### src/rtl/player_input_pkg.sv
// Shared constants for the player input mapper: action indices, the power-on
// keymap and the combo detector state encoding.
package player_input_pkg;

    localparam int ACT_FORWARD = 0;
    localparam int ACT_BACK    = 1;
    localparam int ACT_PUNCH   = 2;
    localparam int ACT_SQUAT   = 3;
    localparam int ACT_KICK    = 4;
    localparam int ACT_JUMP    = 5;

    localparam int DEF_PLAYERS = 2;
    localparam int DEF_ACTIONS = 6;

    localparam logic [7:0] DEFAULT_KEYMAP [DEF_PLAYERS][DEF_ACTIONS] = '{
        '{8'h07, 8'h04, 8'h0D, 8'h16, 8'h0E, 8'h1A},
        '{8'h4F, 8'h50, 8'h59, 8'h51, 8'h5A, 8'h52}
    };

    typedef enum logic [1:0] {
        IDLE = 2'd0,
        DOWN = 2'd1,
        FWD  = 2'd2
    } combo_state_e;

    // Players and actions beyond the built-in table power up unbound.
    function automatic logic [7:0] default_code(input int p, input int a);
        if (p < DEF_PLAYERS && a < DEF_ACTIONS) begin
            return DEFAULT_KEYMAP[p][a];
        end
        return 8'h00;
    endfunction

endpackage

### src/rtl/player_input_mapper_combo_fsm.sv
// Per-player squat -> forward -> punch combo detector, stepped once per frame.
// state | meaning
// IDLE  | waiting for a squat press
// DOWN  | squat seen, waiting for forward within the window
// FWD   | forward seen, waiting for punch within the window
module combo_fsm
    import player_input_pkg::*;
#(
    parameter int COMBO_WINDOW = 8
) (
    input  logic clk,
    input  logic reset_n,
    input  logic update,
    input  logic press_squat,
    input  logic press_forward,
    input  logic press_punch,
    output logic special
);

    localparam int CW = $clog2(COMBO_WINDOW + 1);

    combo_state_e   state, state_next;
    logic [CW-1:0]  remain, remain_next;
    logic           hit;

    always_ff @(posedge clk or negedge reset_n) begin
        if (!reset_n) begin
            state   <= IDLE;
            remain  <= '0;
            special <= 1'b0;
        end else if (update) begin
            state   <= state_next;
            remain  <= remain_next;
            special <= hit;
        end
    end

    // Squat has priority so a single frame advances at most one step.
    always_comb begin
        state_next  = state;
        remain_next = remain;
        if (press_squat) begin
            state_next  = DOWN;
            remain_next = CW'(COMBO_WINDOW);
        end else begin
            case (state)
                DOWN: begin
                    if (press_forward) begin
                        state_next  = FWD;
                        remain_next = CW'(COMBO_WINDOW);
                    end else if (remain == CW'(1)) begin
                        state_next = IDLE;
                    end else begin
                        remain_next = remain - 1'b1;
                    end
                end
                FWD: begin
                    if (press_punch) begin
                        state_next = IDLE;
                    end else if (remain == CW'(1)) begin
                        state_next = IDLE;
                    end else begin
                        remain_next = remain - 1'b1;
                    end
                end
                default: ;
            endcase
        end
    end

    always_comb begin
        hit = (state == FWD) && press_punch && !press_squat;
    end

endmodule

### src/rtl/player_input_mapper.sv
// Maps USB HID keycodes to per-player action bits once per video frame.
// Optional combo detection is built when PLAYER_INPUT_COMBO_EN is defined.
module player_input_mapper
    import player_input_pkg::*;
#(
    parameter int NUM_PLAYERS  = 2,
    parameter int NUM_ACTIONS  = 6,
    parameter int NUM_SLOTS    = 6,
    parameter int COMBO_WINDOW = 8
) (
    input  logic                                 clk,
    input  logic                                 reset_n,
    input  logic                                 frame_tick,
    input  logic [31:0]                          keycode_word0,
    input  logic [31:0]                          keycode_word1,
    input  logic                                 map_we,
    input  logic [$clog2(NUM_PLAYERS)-1:0]       map_player,
    input  logic [$clog2(NUM_ACTIONS)-1:0]       map_action,
    input  logic [7:0]                           map_code,
    output logic [NUM_PLAYERS*NUM_ACTIONS-1:0]   act_level,
    output logic [NUM_PLAYERS*NUM_ACTIONS-1:0]   act_press,
    output logic [NUM_PLAYERS*NUM_ACTIONS-1:0]   act_release,
    output logic [NUM_PLAYERS-1:0]               special,
    output logic                                 frame_strobe
);

    localparam int NB = NUM_PLAYERS * NUM_ACTIONS;

    logic          tick_s1, tick_s2, tick_s3, frame_pulse;
    logic [7:0]    keymap [NUM_PLAYERS][NUM_ACTIONS];
    logic [63:0]   slots;
    logic [NB-1:0] raw, resolved;

    assign slots = {keycode_word1, keycode_word0};

    if (NUM_SLOTS < 8) begin : g_unused_slots
        logic unused_hi_bytes;
        assign unused_hi_bytes = ^slots[63:8*NUM_SLOTS];
    end

    // frame_tick comes from the 25 MHz domain: two flops, then edge detect.
    always_ff @(posedge clk or negedge reset_n) begin
        if (!reset_n) begin
            tick_s1     <= 1'b0;
            tick_s2     <= 1'b0;
            tick_s3     <= 1'b0;
            frame_pulse <= 1'b0;
        end else begin
            tick_s1     <= frame_tick;
            tick_s2     <= tick_s1;
            tick_s3     <= tick_s2;
            frame_pulse <= tick_s2 & ~tick_s3;
        end
    end

    always_ff @(posedge clk or negedge reset_n) begin
        if (!reset_n) begin
            for (int p = 0; p < NUM_PLAYERS; p++) begin
                for (int a = 0; a < NUM_ACTIONS; a++) begin
                    keymap[p][a] <= default_code(p, a);
                end
            end
        end else if (map_we) begin
            for (int p = 0; p < NUM_PLAYERS; p++) begin
                for (int a = 0; a < NUM_ACTIONS; a++) begin
                    if (int'(map_player) == p && int'(map_action) == a) begin
                        keymap[p][a] <= map_code;
                    end
                end
            end
        end
    end

    always_comb begin
        raw = '0;
        for (int p = 0; p < NUM_PLAYERS; p++) begin
            for (int a = 0; a < NUM_ACTIONS; a++) begin
                for (int s = 0; s < NUM_SLOTS; s++) begin
                    if (keymap[p][a] != 8'h00 && slots[8*s +: 8] == keymap[p][a]) begin
                        raw[p*NUM_ACTIONS + a] = 1'b1;
                    end
                end
            end
        end
        // Opposing directions cancel; squat beats jump.
        resolved = raw;
        for (int p = 0; p < NUM_PLAYERS; p++) begin
            if (raw[p*NUM_ACTIONS + ACT_FORWARD] && raw[p*NUM_ACTIONS + ACT_BACK]) begin
                resolved[p*NUM_ACTIONS + ACT_FORWARD] = 1'b0;
                resolved[p*NUM_ACTIONS + ACT_BACK]    = 1'b0;
            end
            if (raw[p*NUM_ACTIONS + ACT_SQUAT] && raw[p*NUM_ACTIONS + ACT_JUMP]) begin
                resolved[p*NUM_ACTIONS + ACT_JUMP] = 1'b0;
            end
        end
    end

    always_ff @(posedge clk or negedge reset_n) begin
        if (!reset_n) begin
            act_level    <= '0;
            act_press    <= '0;
            act_release  <= '0;
            frame_strobe <= 1'b0;
        end else begin
            frame_strobe <= frame_pulse;
            if (frame_pulse) begin
                act_level   <= resolved;
                act_press   <= resolved & ~act_level;
                act_release <= ~resolved & act_level;
            end
        end
    end

`ifdef PLAYER_INPUT_COMBO_EN
    for (genvar p = 0; p < NUM_PLAYERS; p++) begin : g_combo
        combo_fsm #(
            .COMBO_WINDOW (COMBO_WINDOW)
        ) u_combo (
            .clk           (clk),
            .reset_n       (reset_n),
            .update        (frame_pulse),
            .press_squat   (resolved[p*NUM_ACTIONS + ACT_SQUAT]   & ~act_level[p*NUM_ACTIONS + ACT_SQUAT]),
            .press_forward (resolved[p*NUM_ACTIONS + ACT_FORWARD] & ~act_level[p*NUM_ACTIONS + ACT_FORWARD]),
            .press_punch   (resolved[p*NUM_ACTIONS + ACT_PUNCH]   & ~act_level[p*NUM_ACTIONS + ACT_PUNCH]),
            .special       (special[p])
        );
    end
`else
    assign special = '0;
`endif

endmodule
### config.mk
export PLATFORM = asap7
export DESIGN_NAME = player_input_mapper
export DESIGN_NICKNAME = d
export VERILOG_FILES = /design/src/rtl/player_input_pkg.sv /design/src/rtl/player_input_mapper_combo_fsm.sv /design/src/rtl/player_input_mapper.sv
export SDC_FILE = /design/constraint.sdc
export NUM_CORES = 1
export LEC_CHECK = 0
export BUFFER_PORTS_ARGS = -buffer_cell BUFx2_ASAP7_75t_R
export CAP_MARGIN = 10
export CORE_MARGIN = 1.2
export CORE_UTILIZATION = 56
export CORNER = TC
export CTS_CLUSTER_DIAMETER = 50
export CTS_CLUSTER_SIZE = 8
export DETAILED_ROUTE_END_ITERATION = 6
export GPL_TIMING_DRIVEN = 0
export PLACE_DENSITY = 0.86
export REMOVE_ABC_BUFFERS = 1
export SYNTH_ARGS = -nofsm -noshare
export SYNTH_HDL_FRONTEND = slang
export SYNTH_SLANG_ARGS = --single-unit
export TNS_END_PERCENT = 1
### constraint.sdc
# times in ps, capacitances in fF
create_clock -name clk -period 240 [get_ports clk]
set_input_delay 48 -clock clk [delete_from_list [all_inputs] [get_ports clk]]
set_output_delay 48 -clock clk [all_outputs]
set_load 0.5 [all_outputs]
==> flow_summary.toml <==
[run_status]
outcome = "finished, violations left"
failing_checks = "negative setup slack"

[layout]
fill_cells = 1670
drive_gt1_share_pct = 55.52
multi_input_area_um2 = 148.9
synthToLayoutAreaGrowth_pct = 9.555
antenna_cells = 0
regArea_um2 = 51.93
finish.net_count = 1753
utilization_of_the_core_after_routing_pct = 62.14

[floorplan]
dieArea_um2 = 498.1
die_span_in_x_um = 22.32
design.core.area_um2 = 391.7
core.rowCount = 73
chipHeight_um = 22.32
pin_count = 119
initial_core_utilization_pct = 56.72

[clocking]
tritoncts.num_buffers = 17
clk_latency_ps = 89
clock_tree.buffer_depth = 2
ctsRootBufferMaster = "BUFx4"
cts.sinks = 137
clock_tree_from_tritoncts = "done"
clkSlewWorstSetupHoldPaths_ps = 17
h-tree-depth = 4

[placed_design]
dp.final_hpwl_um = 3597
routability_cong = 0.5901
port_buffers = 100

[logic_synthesis]
synth_cell_type_count = 32
post-synth-top-area-cell = "XOR2x2"
netlist_top_cells_count = "XOR2x2, AND4x1, DFFASRHQNx1"
synth_area_per_cell_um2 = 0.1509
ys.flop_type = "DFFASRHQNx1"
asyncSetResetFlopFracSynth_pct = 100.0
synth_top_cell_area_share_pct = 40.86
synthTopCellsByArea = "XOR2x2, DFFASRHQNx1, AND4x1, BUFx2, BUFx6f"
post-synth-top-count-cell = "XOR2x2"
synthCells = 1472
ys_seq_elements = 137
ys.warnings.count = 1
synth.cell_area_um2 = 222.2
synth-seq-area-share_pct = 23.38

[setup_path]
worstSetupPathType = "reg -> reg"
setup.worst_path.start_class = "flop"
worst-path-max-fanout = 2
worst-endpoint-required_ps = 308
cp.arrival_ps = 346
worstSetupEndpointType = "flop"

[global_route]
gr-usage-m2_pct = 30.93
grt-ovfl-total = 0
grt_max_degree = 50
first_global_vias = 13560
gr_layer_usage_m3_pct = 27.24
globalRouteTotalUtil_pct = 13.48
gr-usage-m4_pct = 4.019
grt_busiest_layer = "M2"
global_route_wire_length_before_repair_um = 8229

[drt]
drt_iter0_drc = 427
routed_wl_um = 5821
first_pass_iters = 4
routed-via-count = 15660
drc_errors = 0
wire_per_inst_um = 3.177
ant_nets = 0
routed_via_density = 8.548

[sta]
worst_slack_ps = -37.77
final.setup_skew_ps = 6.768
rsz0062_at_grt = "true"
max_clock_freq_mhz = 3600
tightest_slew_ps = 160.8
layout_worst_path_cycle_share_pct = 115.7
finalSetupViolCount = 42
final_max_slew_viol_count = 0
final_period_minus_worst_setup_slack_ps = 277.8
fin_tns_setup_ps = -1033
hold_viol_final = 0
max-slew-margin-rel_pct = 49.75

[power_and_ir_drop]
power.density_cell_area_nw_per_um2 = 15730
vdd.ir_drop.worst_mv = 5.877
leakage_nw = 184.1

[worst_hold_path]
holdCritPathClass = "in -> async"

[run]
drv_cap = 0
final cells by class:
| cell class | instances | share of cell area [%] |
|---|---|---|
| clock buffers | 21 | 1.641 |
| clock inverters | 11 | 0.5211 |
| inverters | 53 | 1.096 |
| multi-input cells | 1094 | 61.18 |
| flip-flops and latches | 137 | 21.34 |
| well taps | 146 | 1.749 |
| tie cells | 139 | 2.498 |
| repair buffers | 231 | 9.980 |
final timing paths:
kind,start,end,slack (ps),cells after the start
max in group asynchronous,reset_n,keymap[22],107,5
worst max-delay path,keymap[80],act_press[1],-38,6
worst min-delay path,reset_n,tick_s1,9,4
worst min register to register,tick_s1,tick_s2,47,1
worst max register to register,keymap[80],act_press[1],-38,6
min in group clk,frame_tick,tick_s1,11,4
state kept, by name (all words and copies together), names as in the netlist:
| register | flops |
|---|---|
| act_level | 12 |
| frame_strobe | 1 |
| keymap | 96 |
| tick_s2 | 1 |
| frame_pulse | 1 |
| act_press | 12 |
| tick_s3 | 1 |
| tick_s1 | 1 |
| act_release | 12 |
per-layer routing:
layer  up-vias  routed length, um
M1        5126                  -
M2        8718               1798
M3        1600               2842
M4         202                963
M5          10                201
M6           4                  8
M7           -                  7
stage by stage:
step	power (W)	instances	cell area [um^2]	setup WS [ps]	hold WS, ps
3_3_place_gp	0.002776	1669	220.5	-380.9	47.80
2_1_floorplan	0.002526	1423	208.9	-285.4	21.33
6_report	0.003828	1832	243.4	-37.77	9.175
5_1_grt	0.003903	1832	243.4	-39.32	5.898
3_5_place_dp	0.002828	1675	222.4	-175.8	47.17
4_1_cts	0.003754	1818	241.6	-28.59	4.899
cells in the final DEF (no fill, tap or decap), types with 3 or more instances in the layout:
cell type    netlist  routed
AND2x2             7       7
AND4x1           161     159
AND5x1            11      10
AND5x2             2       3
AO21x1            47      47
AO22x1            13       8
AO22x2            11      16
AO31x2             9       9
AO32x1             9       8
AO32x2             4       5
AOI21x1            4       4
AOI22x1           30      30
BUFx10             0      19
BUFx2             92      82
BUFx24             0       3
BUFx3             34      78
BUFx6f            37      65
DFFASRHQNx1      137     137
INVx1             53      47
INVx2              0       5
INVx3              0       3
INVx6              0       3
NAND2x1           61      61
NOR2x1            61      61
OA21x2            49      49
OA31x2            10      10
OAI21x1            6       6
OAI22x1            6       6
OR3x1             12      12
OR5x1              3       3
TIEHIx1            1     137
XOR2x1            10      10
XOR2x2           566     566
cell families after synthesis:
| family | after synthesis | synth area share, % |
|---|---|---|
| buf+inv | 239 | 9.693 |
| simple gates | 318 | 13.95 |
| flops | 137 | 23.38 |
| compound gates | 200 | 11.30 |
| other cells | 2 | 0.03938 |
| xor+xnor | 576 | 41.65 |
power by group:
group	switching [W]	internal [W]	leakage (nW)	total [W]
Combinational	0.000831	0.00141	153	0.00224
Sequential	0.000169	0.000733	24.0	0.000903
Clock	0.000317	0.000366	7.18	0.000683
critical path: stages (launching register included):
cell and delay [ps]:
DFFASRHQNx1 68, BUFx3 29, XOR2x2 33, AND4x1 39
AO22x2 29, OA31x2 30, AO32x2 28
what timing repair did:
action,CTS,global route
setup buffers,105,14
gates cloned,0,0
hold endpoints to repair,64,0
pin swaps,40,37
hold buffers,6,0
setup endpoints to repair,51,60
gates resized for setup,28,17
Power figures use the tool's default switching activity.
